==> config.mk <==
export PLATFORM = ihp-sg13g2
export DESIGN_NAME = mem_arbiter
export DESIGN_NICKNAME = d
export VERILOG_FILES = /design/src/rtl/mem_arb_pkg.sv /design/src/rtl/rr_pick2.sv /design/src/rtl/mem_arbiter.sv
export SDC_FILE = /design/constraint.sdc
export NUM_CORES = 1
export LEC_CHECK = 0
export BUFFER_PORTS_ARGS = -buffer_cell sg13g2_buf_2
export CAP_MARGIN = 30
export CORE_MARGIN = 17
export CORE_UTILIZATION = 25
export DETAILED_ROUTE_END_ITERATION = 16
export GPL_ROUTABILITY_DRIVEN = 0
export PLACE_DENSITY = 0.48
export SYNTH_ARGS = -nofsm -noshare
export SYNTH_HDL_FRONTEND = slang
export SYNTH_SLANG_ARGS = --single-unit
==> constraint.sdc <==
create_clock -name clk_i -period 1.25 [get_ports clk_i]
set_clock_uncertainty 0.1 [all_clocks]
set_input_delay 0.0625 -clock clk_i [delete_from_list [all_inputs] [get_ports clk_i]]
set_output_delay 0.0625 -clock clk_i [all_outputs]
set_load 0.02 [all_outputs]
==> src/rtl/mem_arb_pkg.sv <==
// mem_arb_pkg: shared types and constants for the two-requester memory arbiter.
//   state_e  - arbiter sequencer states
//   NUM_REQ  - number of requesters
//   owner_t  - requester index type
package mem_arb_pkg;

   localparam int unsigned NUM_REQ = 2;
   localparam int unsigned OWNER_W = $clog2(NUM_REQ);

   typedef logic [OWNER_W-1:0] owner_t;

   typedef enum logic {
      IDLE   = 1'b0,
      ACCESS = 1'b1
   } state_e;

endpackage

==> src/rtl/rr_pick2.sv <==
// rr_pick2: combinational two-way round-robin pick.
//   req         in  - request vector, bit n = requester n
//   last_served in  - requester served most recently
//   valid       out - some requester is eligible
//   winner      out - chosen requester; on a tie the one not served last
module rr_pick2
   import mem_arb_pkg::*;
(
   input  logic [NUM_REQ-1:0] req,
   input  owner_t             last_served,
   output logic               valid,
   output owner_t             winner
);

   always_comb begin
      valid  = |req;
      winner = owner_t'(1'b0);
      case (req)
         2'b01:   winner = owner_t'(1'b0);
         2'b10:   winner = owner_t'(1'b1);
         2'b11:   winner = ~last_served;
         default: winner = owner_t'(1'b0);
      endcase
   end

endmodule

==> src/rtl/mem_arbiter.sv <==
// mem_arbiter: serialises two requesters onto one data memory (round-robin),
// drives the memory write/read ports and returns registered read data.
//   clk_i, rst_i            - clock, synchronous active-high reset
//   req_i/we_i/lock_i       - per-requester request, write select, lock hint
//   addr0_i/addr1_i         - requester addresses
//   wdata0_i/wdata1_i       - requester write data
//   ack_o                   - access performed this cycle (per requester)
//   rvalid_o/rdata_o        - read data return, cycle after a read ack
//   mem_*                   - memory write/read port (combinational read data in)
// Optional build macro MEM_ARB_LOCK_EN: honours lock_i so an owner can keep
// ownership across consecutive accesses (read-modify-write).
module mem_arbiter
   import mem_arb_pkg::*;
#(
   parameter int unsigned width = 64,
   parameter int unsigned depth = 5
) (
   input  logic               clk_i,
   input  logic               rst_i,
   input  logic [NUM_REQ-1:0] req_i,
   input  logic [NUM_REQ-1:0] we_i,
   input  logic [NUM_REQ-1:0] lock_i,
   input  logic [depth-1:0]   addr0_i,
   input  logic [depth-1:0]   addr1_i,
   input  logic [width-1:0]   wdata0_i,
   input  logic [width-1:0]   wdata1_i,
   output logic [NUM_REQ-1:0] ack_o,
   output logic [NUM_REQ-1:0] rvalid_o,
   output logic [width-1:0]   rdata_o,
   output logic               mem_wr_en_o,
   output logic [depth-1:0]   mem_addr_wr_o,
   output logic [width-1:0]   mem_data_wr_o,
   output logic               mem_rd_en_o,
   output logic [depth-1:0]   mem_addr_rd_o,
   input  logic [width-1:0]   mem_data_rd_i
);

   state_e             state_q, state_d;
   owner_t             owner_q, owner_d;
   owner_t             last_q, last_d;
   logic               locked_q, locked_d;
   logic [NUM_REQ-1:0] rvalid_q, rvalid_d;
   logic [width-1:0]   rdata_q, rdata_d;

   logic [NUM_REQ-1:0] owner_mask;
   logic [NUM_REQ-1:0] elig;
   logic               own_req;
   logic               own_we;
   logic               own_lock;
   logic [depth-1:0]   own_addr;
   logic [width-1:0]   own_wdata;
   logic               pick_valid;
   owner_t             pick_winner;

   // Current owner's request fields
   assign owner_mask = NUM_REQ'(1) << owner_q;
   assign own_req    = req_i[owner_q];
   assign own_we     = we_i[owner_q];
   assign own_addr   = (owner_q == owner_t'(1'b1)) ? addr1_i  : addr0_i;
   assign own_wdata  = (owner_q == owner_t'(1'b1)) ? wdata1_i : wdata0_i;

`ifdef MEM_ARB_LOCK_EN
   assign own_lock = lock_i[owner_q];
`else
   logic lock_unused;
   assign own_lock    = 1'b0;
   assign lock_unused = ^lock_i;
`endif

   // While locked only the owner may be granted
   assign elig = locked_q ? (req_i & owner_mask) : req_i;

   rr_pick2 u_pick (
      .req         (elig),
      .last_served (last_q),
      .valid       (pick_valid),
      .winner      (pick_winner)
   );

   // Next-state, memory port drive and read-return staging
   always_comb begin
      state_d       = state_q;
      owner_d       = owner_q;
      last_d        = last_q;
      locked_d      = locked_q;
      rvalid_d      = '0;
      rdata_d       = rdata_q;
      ack_o         = '0;
      mem_wr_en_o   = 1'b0;
      mem_addr_wr_o = '0;
      mem_data_wr_o = '0;
      mem_rd_en_o   = 1'b0;
      mem_addr_rd_o = '0;

      case (state_q)
         IDLE: begin
            if (locked_q && !own_req && !own_lock) begin
               locked_d = 1'b0;
            end
            if (pick_valid) begin
               owner_d = pick_winner;
               state_d = ACCESS;
            end
         end
         ACCESS: begin
            state_d = IDLE;
            // A dropped request aborts silently and leaves the pointer alone
            if (own_req) begin
               ack_o    = owner_mask;
               last_d   = owner_q;
               locked_d = own_lock;
               if (own_we) begin
                  mem_wr_en_o   = 1'b1;
                  mem_addr_wr_o = own_addr;
                  mem_data_wr_o = own_wdata;
               end else begin
                  mem_rd_en_o   = 1'b1;
                  mem_addr_rd_o = own_addr;
                  rvalid_d      = owner_mask;
                  rdata_d       = mem_data_rd_i;
               end
            end
         end
         default: state_d = IDLE;
      endcase
   end

   // State register; last_q resets to 1 so requester 0 wins the first tie
   always_ff @(posedge clk_i) begin
      if (rst_i) begin
         state_q  <= IDLE;
         owner_q  <= owner_t'(1'b0);
         last_q   <= owner_t'(1'b1);
         locked_q <= 1'b0;
         rvalid_q <= '0;
         rdata_q  <= '0;
      end else begin
         state_q  <= state_d;
         owner_q  <= owner_d;
         last_q   <= last_d;
         locked_q <= locked_d;
         rvalid_q <= rvalid_d;
         rdata_q  <= rdata_d;
      end
   end

   assign rvalid_o = rvalid_q;
   assign rdata_o  = rdata_q;

endmodule

==> metrics.md, run 1 <==
| Metric | Value |
|---|---|
| CP Capture Type | output port |
| Mapped cell area | 8430 sq um |
| Fill cell count | 1995 |
| Worst reg2reg startpoint | owner_q |
| Reg2reg path depth | 8 |
| Peak Freq | 0.743 GHz |
| Detailed placement HPWL | 24600 microns |
| WHS | 35.0 ps |
| Clk buf depth | 2 |
| Critical Path RT | 1090 ps |
| Worst Path Arrival | 1180 ps |
| Largest net degree at the start of global routing | 17 |
| Crit-path max FO | 8 |
| Final cell count without fillers | 1110 |
| Final nets | 1311 |
| Power Total | 0.00714 W |
| Setup ws final | -96.7 ps |
| Diode count | 0 |
| Drt initial violations | 254 |
| Initial core utilization | 25.4% |
| Chip Height | 218 microns |
| Remaining antenna violation count after routing | 0 |
| Root buffer cell | buf_8 |
| Hold path endpoint | rdata_o[1] |
| Yosys top cell area share | 40.1% |
| Post-Layout Inst Area | 16000 sq um |
| Final count of hold timing violations | 0 |
| Global-route wire length before repair | 42600 microns |
| Share of layout cells above drive strength 1 | 43.4% |
| Die Wd | 218 microns |
| Sequential share of the synthesized area | 40.1% |
| Hold path startpoint | rst_i |
| Post-DP Area | 12200 sq um |
| Final cycle utilization of the critical path | 108% |
| Synth Register Bits | 69 |
| DIE AREA | 47400 sq um |
| Ys flop type | dfrbpq_1 |
| Gr usage total | 8.21% |
| Leakage | 1230 nW |
| Startpoint Class | flip-flop |
| Number of clock sinks | 69 |
| Maxcap violations | 0 |
| Synth top area cells | dfrbpq_1, mux2_1, nor2b_1 |
| Core footprint | 33200 sq um |
| CP Class | flip-flop to output port |
| Failing checks | max-fanout violations, negative setup slack |
| CTS Buf Count | 17 |
| Slowest stage delay, CP | 200 ps |
| YS warnings | 1 |
| Cell total after placement | 998 |
| FF-to-FF End | rdata_o[10] |
| Final core utilization | 48.2% |
| CP cell instances | nand3b_1 > a21o_2 > buf_8 > buf_16 > nor2_2 > buf_8 |
| Worst-path clk slew | 30 ps |
| Largest area contributor in the netlist | dfrbpq_1 |
| Area growth from synthesis to layout | 89.6% |
| Slew Viols, Final | 0 |
| DR pass1 iterations | 4 |
| DRC errors left | 0 |
| Worst-Margin Slew | 184 ps |
| Via/cell ratio | 4.80 |
| Syn_area_per_cell | 15.5 sq um |
| Cell depth of the worst hold path | 4 |
| RSZ-0062 raised after global routing | true |
| CTS tree | done |
| Synth cell types | 22 |
| Clock Latency Late Sink | 290 ps |
| Post-synth top cells | nor2b_1, and2_1, dfrbpq_1, mux2_1, nor2_1 |
| Routed vias | 5328 |
| Power Density | 447 nW/um^2 |
| FF+latch area | 3380 sq um |
| Final setup fails | 112 |
| Status | finished with violations |
| Tap cell count | 0 |
| Vias in the first global route | 5508 |
| Area occupied by multi-input gates | 4520 sq um |
| Remaining Overflow, GRT | 0 |
| Hold crit path type | primary input to flip-flop |
| # rows | 48 |
| H-tree levels | 4 |
| Initial antenna violation count | 0 |
| Ports | 354 |
| CP dominant cell by count | buf_8 |
| Port buffer count | 351 |
| Tmin final | 1350 ps |
| Max-Slew Margin vs Limit | 92.7% |
| Peak VDD IR | 6.30 mV |
| DR WL/cell | 27.5 microns |
| Mapped Cells | 543 |
| WL final | 30600 microns |
| Slowest CP cell | dfrbpq_2 |
| Max-fanout violation count | 1 |
| R2R Setup Slk | -30 ps |
| Most frequent cell after synthesis | nor2b_1 |
[area by class of cell]
type,instances,share of cell area [%]
inverter,6,0.397
sequential,69,21.2
clock buffer,17,4.69
timing repair buffer,519,42.0
tie,69,3.13
clock inverter,11,0.375
multi-input combinational,419,28.3
[registers in the layout, indices dropped and copies added, names as in the netlist]
register	cells
last_q	1
owner_q	1
rdata_o	64
rvalid_o	2
state_q	1
[power by group]
group / internal, W / switching [W] / total [W]
clock network: 0.00194 / 0.000828 / 0.00277
logic: 0.000776 / 0.000498 / 0.00127
registers: 0.00307 / 0.0000220 / 0.00310
total: 0.00579 / 0.00135 / 0.00714
[per-stage QoR]
step / TNS (ps) / setup WS, ps
finish: -5320 / -96.7
floorplan: 0 / 225
global placement: -998 / -50.9
global route: -15570 / -178
CTS: -6260 / -109
detailed placement: -1710 / -73.0
[how the worst max path moves through the flow]
stage | startpoint | to | slack [ps] | depth (start not counted)
2_1_floorplan | owner_q | mem_data_wr_o[10] | 220 | 7
3_3_place_gp | owner_q | rdata_o[46] | -50 | 5
3_5_place_dp | owner_q | rdata_o[32] | -70 | 5
4_1_cts | owner_q | mem_data_wr_o[25] | -110 | 6
5_1_grt | owner_q | mem_data_wr_o[22] | -180 | 6
6_report | owner_q | mem_data_wr_o[21] | -100 | 6
[per-layer routing]
metal,GRT usage [%],wire (microns),up-vias
Metal5,0,0,-
Metal4,0.0464,708,0
Metal3,11.8,11800,75
Metal2,22.1,18000,2383
Metal1,-,-,2870
[cell families after synthesis]
kind of cell / share of synthesized area (%)
DFF: 40.1
muxes: 14.9
and+or+nand+nor: 29.0
AOI/OAI and AO/OA: 7.47
buffers and inverters: 8.48
other: 0.0861
[layout by cell type (no fill, tap or decap), types with 6 or more instances in the layout]
cell and n:
buf_2 313, nor2_1 16, dlygate4sd3_1 67, buf_8 76, tiehi 69, nor2b_1 136
and2_1 70, inv_1 14, a21oi_1 63, nor2_2 50, buf_4 6, buf_1 45
mux2_1 69, dfrbpq_1 68, buf_16 29
[critical path: cells and delay by family, from the launching register on]
kind | cells | cell delay, ps
DFF | 1 | 200
AOI/OAI and AO/OA | 1 | 190
and+or+nand+nor | 2 | 190
buffers and inverters | 3 | 310
[timing repair]
item / in CTS / in global routing
endpoints found under the hold margin: 67 / 0
setup buffers: 12 / 5
pin swaps: 26 / 15
gates resized for setup: 134 / 78
hold buffers: 67 / 0
setup endpoints to repair: 118 / 134
No activity file was read; power rests on OpenSTA's default activity.
==> inputs of run 2 (changes only) <==
--- a/config.mk
+++ b/config.mk
@@ -7,6 +7,7 @@
 export LEC_CHECK = 0
 export BUFFER_PORTS_ARGS = -buffer_cell sg13g2_buf_2
 export CAP_MARGIN = 30
+export CORE_ASPECT_RATIO = 1.2
 export CORE_MARGIN = 17
 export CORE_UTILIZATION = 25
 export DETAILED_ROUTE_END_ITERATION = 16
==> constraint.sdc (replaced) <==
create_clock -name clk_i -period 1.6 [get_ports clk_i]
set_clock_uncertainty 0.1 [all_clocks]
set_input_delay 0.08 -clock clk_i [delete_from_list [all_inputs] [get_ports clk_i]]
set_output_delay 0.08 -clock clk_i [all_outputs]
set_load 0.01 [all_outputs]
==> metrics.md, run 2 (synthesis gave the netlist of run 1 again) <==
| Metric | Value |
|---|---|
| Critical Path RT | 1420 ps (was 1090 ps) |
| Slowest CP cell | dfrbpq_2 (unchanged) |
| CP cell instances | buf_1 > buf_2 > buf_2 > buf_2 > and2_1 > a21oi_1 > nor2_1 > buf_2 (was nand3b_1 > a21o_2 > buf_8 > buf_16 > nor2_2 > buf_8) |
| Number of clock sinks | 69 (unchanged) |
| WHS | 109 ps (was 35.0 ps) |
| # rows | 52 (was 48) |
| DR WL/cell | 26.8 microns (was 27.5 microns) |
| Clock Latency Late Sink | 290 ps (about the same) |
| Detailed placement HPWL | 24100 microns (was 24600 microns) |
| Tmin final | 1460 ps |
| Slew Viols, Final | 0 (unchanged) |
| Peak Freq | 0.686 GHz |
| DIE AREA | 47400 sq um (about the same) |
| Gr usage total | 7.97% (was 8.21%) |
| Maxcap violations | 0 (unchanged) |
| Power Density | 382 nW/um^2 (was 447 nW/um^2) |
| Buf/Inv on CP | 5 (was 3) |
| Largest net degree at the start of global routing | 17 (unchanged) |
| Port buffer count | 351 (unchanged) |
| DR pass1 iterations | 4 (unchanged) |
| CP dominant cell by count | buf_2 (was buf_8) |
| Worst path top cell family by delay | buffers and inverters (unchanged) |
| Crit-path max FO | 8 (unchanged) |
| Most frequent cells in the layout | buf_2, nor2b_1, and2_1 (was buf_2, nor2b_1, buf_8) |
| Worst-Margin Slew | 236 ps (was 184 ps) |
| Root buffer cell | buf_8 (unchanged) |
| WL final | 29100 microns (was 30600 microns) |
| Clk buf depth | 2 (unchanged) |
| Max FFs per register | 64 (unchanged) |
| DRC errors left | 0 (unchanged) |
| Ports | 354 (unchanged) |
| Final cycle utilization of the critical path | 91.2% |
| Failing checks | max-fanout violations (was max-fanout violations, negative setup slack) |
| Initial core utilization | 25.7% (was 25.4%) |
| Slowest stage delay, CP | 230 ps (was 200 ps) |
| Status | finished with violations (unchanged) |
| Setup ws final | 141 ps (was -96.7 ps) |
| H-tree levels | 4 (unchanged) |
| Final setup fails | 0 (was 112) |
| Area growth from synthesis to layout | 66.1% (was 89.6%) |
| Vias in the first global route | 5587 (was 5508) |
| Tap cell count | 0 (unchanged) |
| Remaining Overflow, GRT | 0 (unchanged) |
| Setup TNS | 0 ps (was -5320 ps) |
| Max-fanout violation count | 1 (unchanged) |
| Via/cell ratio | 4.76 (was 4.80) |
| Startpoint Class | flip-flop (unchanged) |
| Hold crit path type | primary input to flip-flop (unchanged) |
| Commonest non-fill, non-tap cell in the layout | buf_2 (unchanged) |
| Drt initial violations | 240 (was 254) |
| Max-Slew Margin vs Limit | 90.6% (was 92.7%) |
| DP Worst Slack | 218 ps (was -73.0 ps) |
| Worst-path clk slew | 30 ps (about the same) |
| CP Capture Type | output port (unchanged) |
| Worst Path Arrival | 1280 ps (was 1180 ps) |
| Chip Height | 235 microns (was 218 microns) |
| Leakage | 1270 nW (was 1230 nW) |
| Share of layout cells above drive strength 1 | 36.0% (was 43.4%) |
| Routed vias | 5167 (was 5328) |
| Peak VDD IR | 5.54 mV (was 6.30 mV) |
| Initial antenna violation count | 0 (unchanged) |
| Post-CTS setup buffer count | 0 (was 12) |
| Fill cell count | 2104 (was 1995) |
| RSZ-0062 raised after global routing | false (was true) |
| Final count of hold timing violations | 0 (unchanged) |
| Remaining antenna violation count after routing | 0 (unchanged) |
| CTS tree | done (unchanged) |
| CP Class | flip-flop to output port (unchanged) |
| Final nets | 1287 (was 1311) |
| Core footprint | 32800 sq um (was 33200 sq um) |
| CTS Buf Count | 17 (unchanged) |
| Diode count | 0 (unchanged) |
| Global-route wire length before repair | 41700 microns (was 42600 microns) |
| Die Wd | 202 microns (was 218 microns) |
[run 2: through the flow]
step / utilization, % / total power (W) / area (sq um) / std cells
detailed placement: 36.7 / 0.00310 / 12100 / 990
global route: 42.6 / 0.00558 / 14000 / 1086
global placement: 36.7 / 0.00310 / 12100 / 990
finish: 42.6 / 0.00535 / 14000 / 1086
CTS: 42.6 / 0.00542 / 14000 / 1086
floorplan: - / 0.00281 / 8920 / 611
[run 2: worst min-delay path: stages]
cell and delay [ps]:
buf_2 60, nor2b_1 30, a22oi_1 90, buf_2 160, nor3_1 50
[run 2: area by class of cell]
class                   count  area [sq um]  share of cell area [%]
clock buffers              17           749                    5.35
clock inverters            11          59.9                   0.428
inverters                   6          36.3                   0.259
multi-input cells         419          4330                    30.9
flip-flops and latches     69          3380                    24.2
tie cells                  69           501                    3.58
repair buffers            495          4940                    35.3
[run 2: power by group]
part / internal [W] / switching [W]
logic: 0.000461 / 0.000303
registers: 0.00240 / 0.0000171
clock network: 0.00152 / 0.000653
total: 0.00438 / 0.000974
[run 2: per-layer routing]
layer	share of wire, %	vias to the layer above	wire, microns	track usage, %
Metal1	-	2812	-	-
Metal4	1.6	0	471	0
Metal2	58	2297	17000	21.4
Metal3	40	58	11600	11.7
Metal5	0	-	0	0
[run 2: final timing paths]
| kind | startpoint | to | slack, ps | cells after the start |
|---|---|---|---|---|
| max | owner_q | mem_data_wr_o[49] | 140 | 8 |
| min | we_i[1] | rvalid_o[0] | 110 | 5 |
| max reg2reg | owner_q | rdata_o[34] | 320 | 5 |
| min reg2reg | last_q | last_q | 250 | 2 |
[run 2: repair_timing]
| item | in CTS | in global routing |
|---|---|---|
| gates resized for setup | 2 | 8 |
| hold buffers | 68 | 0 |
| endpoints found under the setup margin | 14 | 25 |
| gates cloned | 0 | 0 |
| hold endpoints to repair | 67 | 0 |
==> inputs of run 3 (changes only) <==
--- a/config.mk
+++ b/config.mk
@@ -9,10 +9,10 @@
 export CAP_MARGIN = 30
 export CORE_ASPECT_RATIO = 1.2
 export CORE_MARGIN = 17
-export CORE_UTILIZATION = 25
+export CORE_UTILIZATION = 48
 export DETAILED_ROUTE_END_ITERATION = 16
 export GPL_ROUTABILITY_DRIVEN = 0
-export PLACE_DENSITY = 0.48
+export PLACE_DENSITY = 0.85
 export SYNTH_ARGS = -nofsm -noshare
 export SYNTH_HDL_FRONTEND = slang
 export SYNTH_SLANG_ARGS = --single-unit
==> metrics.md, run 3 (synthesis gave the netlist of run 1 again) <==
| Metric | Value |
|---|---|
| Core footprint | 16900 sq um (was 32800 sq um) |
| CP dominant cell by count | buf_2 (unchanged) |
| Peak VDD IR | 6.29 mV (was 5.54 mV) |
| Leakage | 321 nW (was 1270 nW) |
| Detailed placement HPWL | 22600 microns (was 24100 microns) |
| CTS Buf Count | 17 (unchanged) |
| DR WL/cell | 30.1 microns (was 26.8 microns) |
| Setup TNS | 0 ps (unchanged) |
| Max-Slew Margin vs Limit | 89.9% (was 90.6%) |
| DRC errors left | 0 (unchanged) |
| Startpoint Class | primary input (was flip-flop) |
| Max FFs per register | 64 (unchanged) |
| RSZ-0062 raised after global routing | false (unchanged) |
| Largest net degree at the start of global routing | 17 (unchanged) |
| Hold crit path type | primary input to flip-flop (unchanged) |
| Post-CTS setup buffer count | 0 (unchanged) |
| Crit-path max FO | 8 (unchanged) |
| Die Wd | 155 microns (was 202 microns) |
| CTS tree | done (unchanged) |
| Area occupied by multi-input gates | 4330 sq um (unchanged) |
| Commonest non-fill, non-tap cell in the layout | buf_2 (unchanged) |
| Final cycle utilization of the critical path | 95.8% (was 91.2%) |
| Ports | 354 (unchanged) |
| Share of layout cells above drive strength 1 | 35.9% (was 36.0%) |
| CP Class | primary input to output port (was flip-flop to output port) |
| WL final | 32600 microns (was 29100 microns) |
| FF+latch area | 3380 sq um (unchanged) |
| Final count of hold timing violations | 0 (unchanged) |
| Routed vias | 5845 (was 5167) |
| Clk buf depth | 2 (unchanged) |
| Worst-path clk slew | 30 ps (about the same) |
| Slew Viols, Final | 0 (unchanged) |
| Via/cell ratio | 5.39 (was 4.76) |
| Clock Latency Late Sink | 290 ps (about the same) |
| Root buffer cell | buf_8 (unchanged) |
| Chip Height | 179 microns (was 235 microns) |
| CP Capture Type | output port (unchanged) |
| Global-route wire length before repair | 45900 microns (was 41700 microns) |
| Final core utilization | 82.8% (was 42.6%) |
| WHS | 204 ps (was 109 ps) |
| Final cell count without fillers | 1084 (was 1086) |
| Remaining Overflow, GRT | 0 (unchanged) |
| Slowest CP cell | dlygate4sd3_1 (was dfrbpq_2) |
| Most frequent cells in the layout | buf_2, nor2b_1, and2_1 (unchanged) |
| Maxcap violations | 0 (unchanged) |
| Power Density | 385 nW/um^2 (was 382 nW/um^2) |
| Tmin final | 1530 ps (was 1460 ps) |
| Gr usage total | 15.4% (was 7.97%) |
| Diode count | 0 (unchanged) |
| DR pass1 iterations | 4 (unchanged) |
| Max-fanout violation count | 1 (unchanged) |
| Vias in the first global route | 5671 (was 5587) |
| # rows | 37 (was 52) |
| Fill cell count | 628 (was 2104) |
| Drt initial violations | 392 (was 240) |
| Worst-Margin Slew | 252 ps (was 236 ps) |
| Tap cell count | 0 (unchanged) |
| Slowest stage delay, CP | 360 ps (was 230 ps) |
| Port buffer count | 351 (unchanged) |
| Setup ws final | 66.8 ps (was 141 ps) |
| Critical Path RT | 1420 ps (about the same) |
| DP Worst Slack | 287 ps (was 218 ps) |
| Failing checks | max-fanout violations (unchanged) |
| H-tree levels | 4 (unchanged) |
| DIE AREA | 27800 sq um (was 47400 sq um) |
| Status | finished with violations (unchanged) |
| CP cell instances | dlygate4sd3_1 > buf_2 > nand3b_1 > a21o_2 > buf_2 > buf_1 > nor2_1 > buf_2 (was buf_1 > buf_2 > buf_2 > buf_2 > and2_1 > a21oi_1 > nor2_1 > buf_2) |
| Cell total after placement | 987 (was 990) |
| Initial antenna violation count | 0 (unchanged) |
| Area growth from synthesis to layout | 65.5% (was 66.1%) |
| Number of clock sinks | 69 (unchanged) |
| Final nets | 1285 (was 1287) |
| Initial core utilization | 50.0% (was 25.7%) |
| Peak Freq | 0.652 GHz (was 0.686 GHz) |
| Remaining antenna violation count after routing | 0 (unchanged) |
| Final setup fails | 0 (unchanged) |
| Worst Path Arrival | 1350 ps (was 1280 ps) |
[run 3: cell types whose count changed in the layout (fill, tap and decap cells not counted)]
cell           change
buf_1              -1
dlygate4sd3_1      +1
buf_2              -1
buf_8              -1
buf_4              +1
buf_16             -1
[run 3: path summary, 6_finish.rpt]
path / startpoint / cells after the start / slack [ps] / endpoint
worst max-delay path: req_i[0] / 8 / 70 / mem_data_wr_o[56]
worst min register to register: last_q / 2 / 240 / last_q
worst max register to register: owner_q / 5 / 270 / rdata_o[52]
worst min-delay path: we_i[1] / 5 / 200 / rdata_o[28]
[run 3: metal layers]
metal   global-route usage (%)  wire (microns)  vias to the layer above
Metal5                       0               4                        -
Metal4                    1.34            2110                        2
Metal3                    20.2           11900                      291
Metal2                    43.2           18700                     2746
Metal1                       -               -                     2806
[run 3: per-stage QoR]
step	power [W]	cell area, sq um
floorplan	0.00281	8920
global placement	0.00306	12000
detailed placement	0.00308	12000
CTS	0.00533	13900
global route	0.00551	13900
finish	0.00536	13900
[run 3: power by group]
group	switching [W]	total, W	internal (W)
registers	0.0000213	0.00242	0.00240
logic	0.000331	0.000790	0.000458
clock network	0.000636	0.00215	0.00151
total	0.000989	0.00536	0.00437
[run 3: timing repair]
action | in CTS | in global routing
endpoints found under the hold margin | 67 | 0
setup endpoints to repair | 6 | 55
hold buffers | 69 | 0
pin swaps | 0 | 0
resized for setup | 2 | 9
[run 3: final cells by class]
type | count | area share, %
inverter | 6 | 0.260
tie | 69 | 3.59
multi-input combinational | 419 | 31.0
clock inverter | 11 | 0.429
sequential | 69 | 24.2
timing repair buffer | 493 | 35.1
clock buffer | 17 | 5.37
[run 3: critical path: cells and delay by family]
family	cells	cell delay, ps
buffers and inverters	5	870
AND/OR/NAND/NOR	2	210
AO/OA/AOI/OAI	1	190
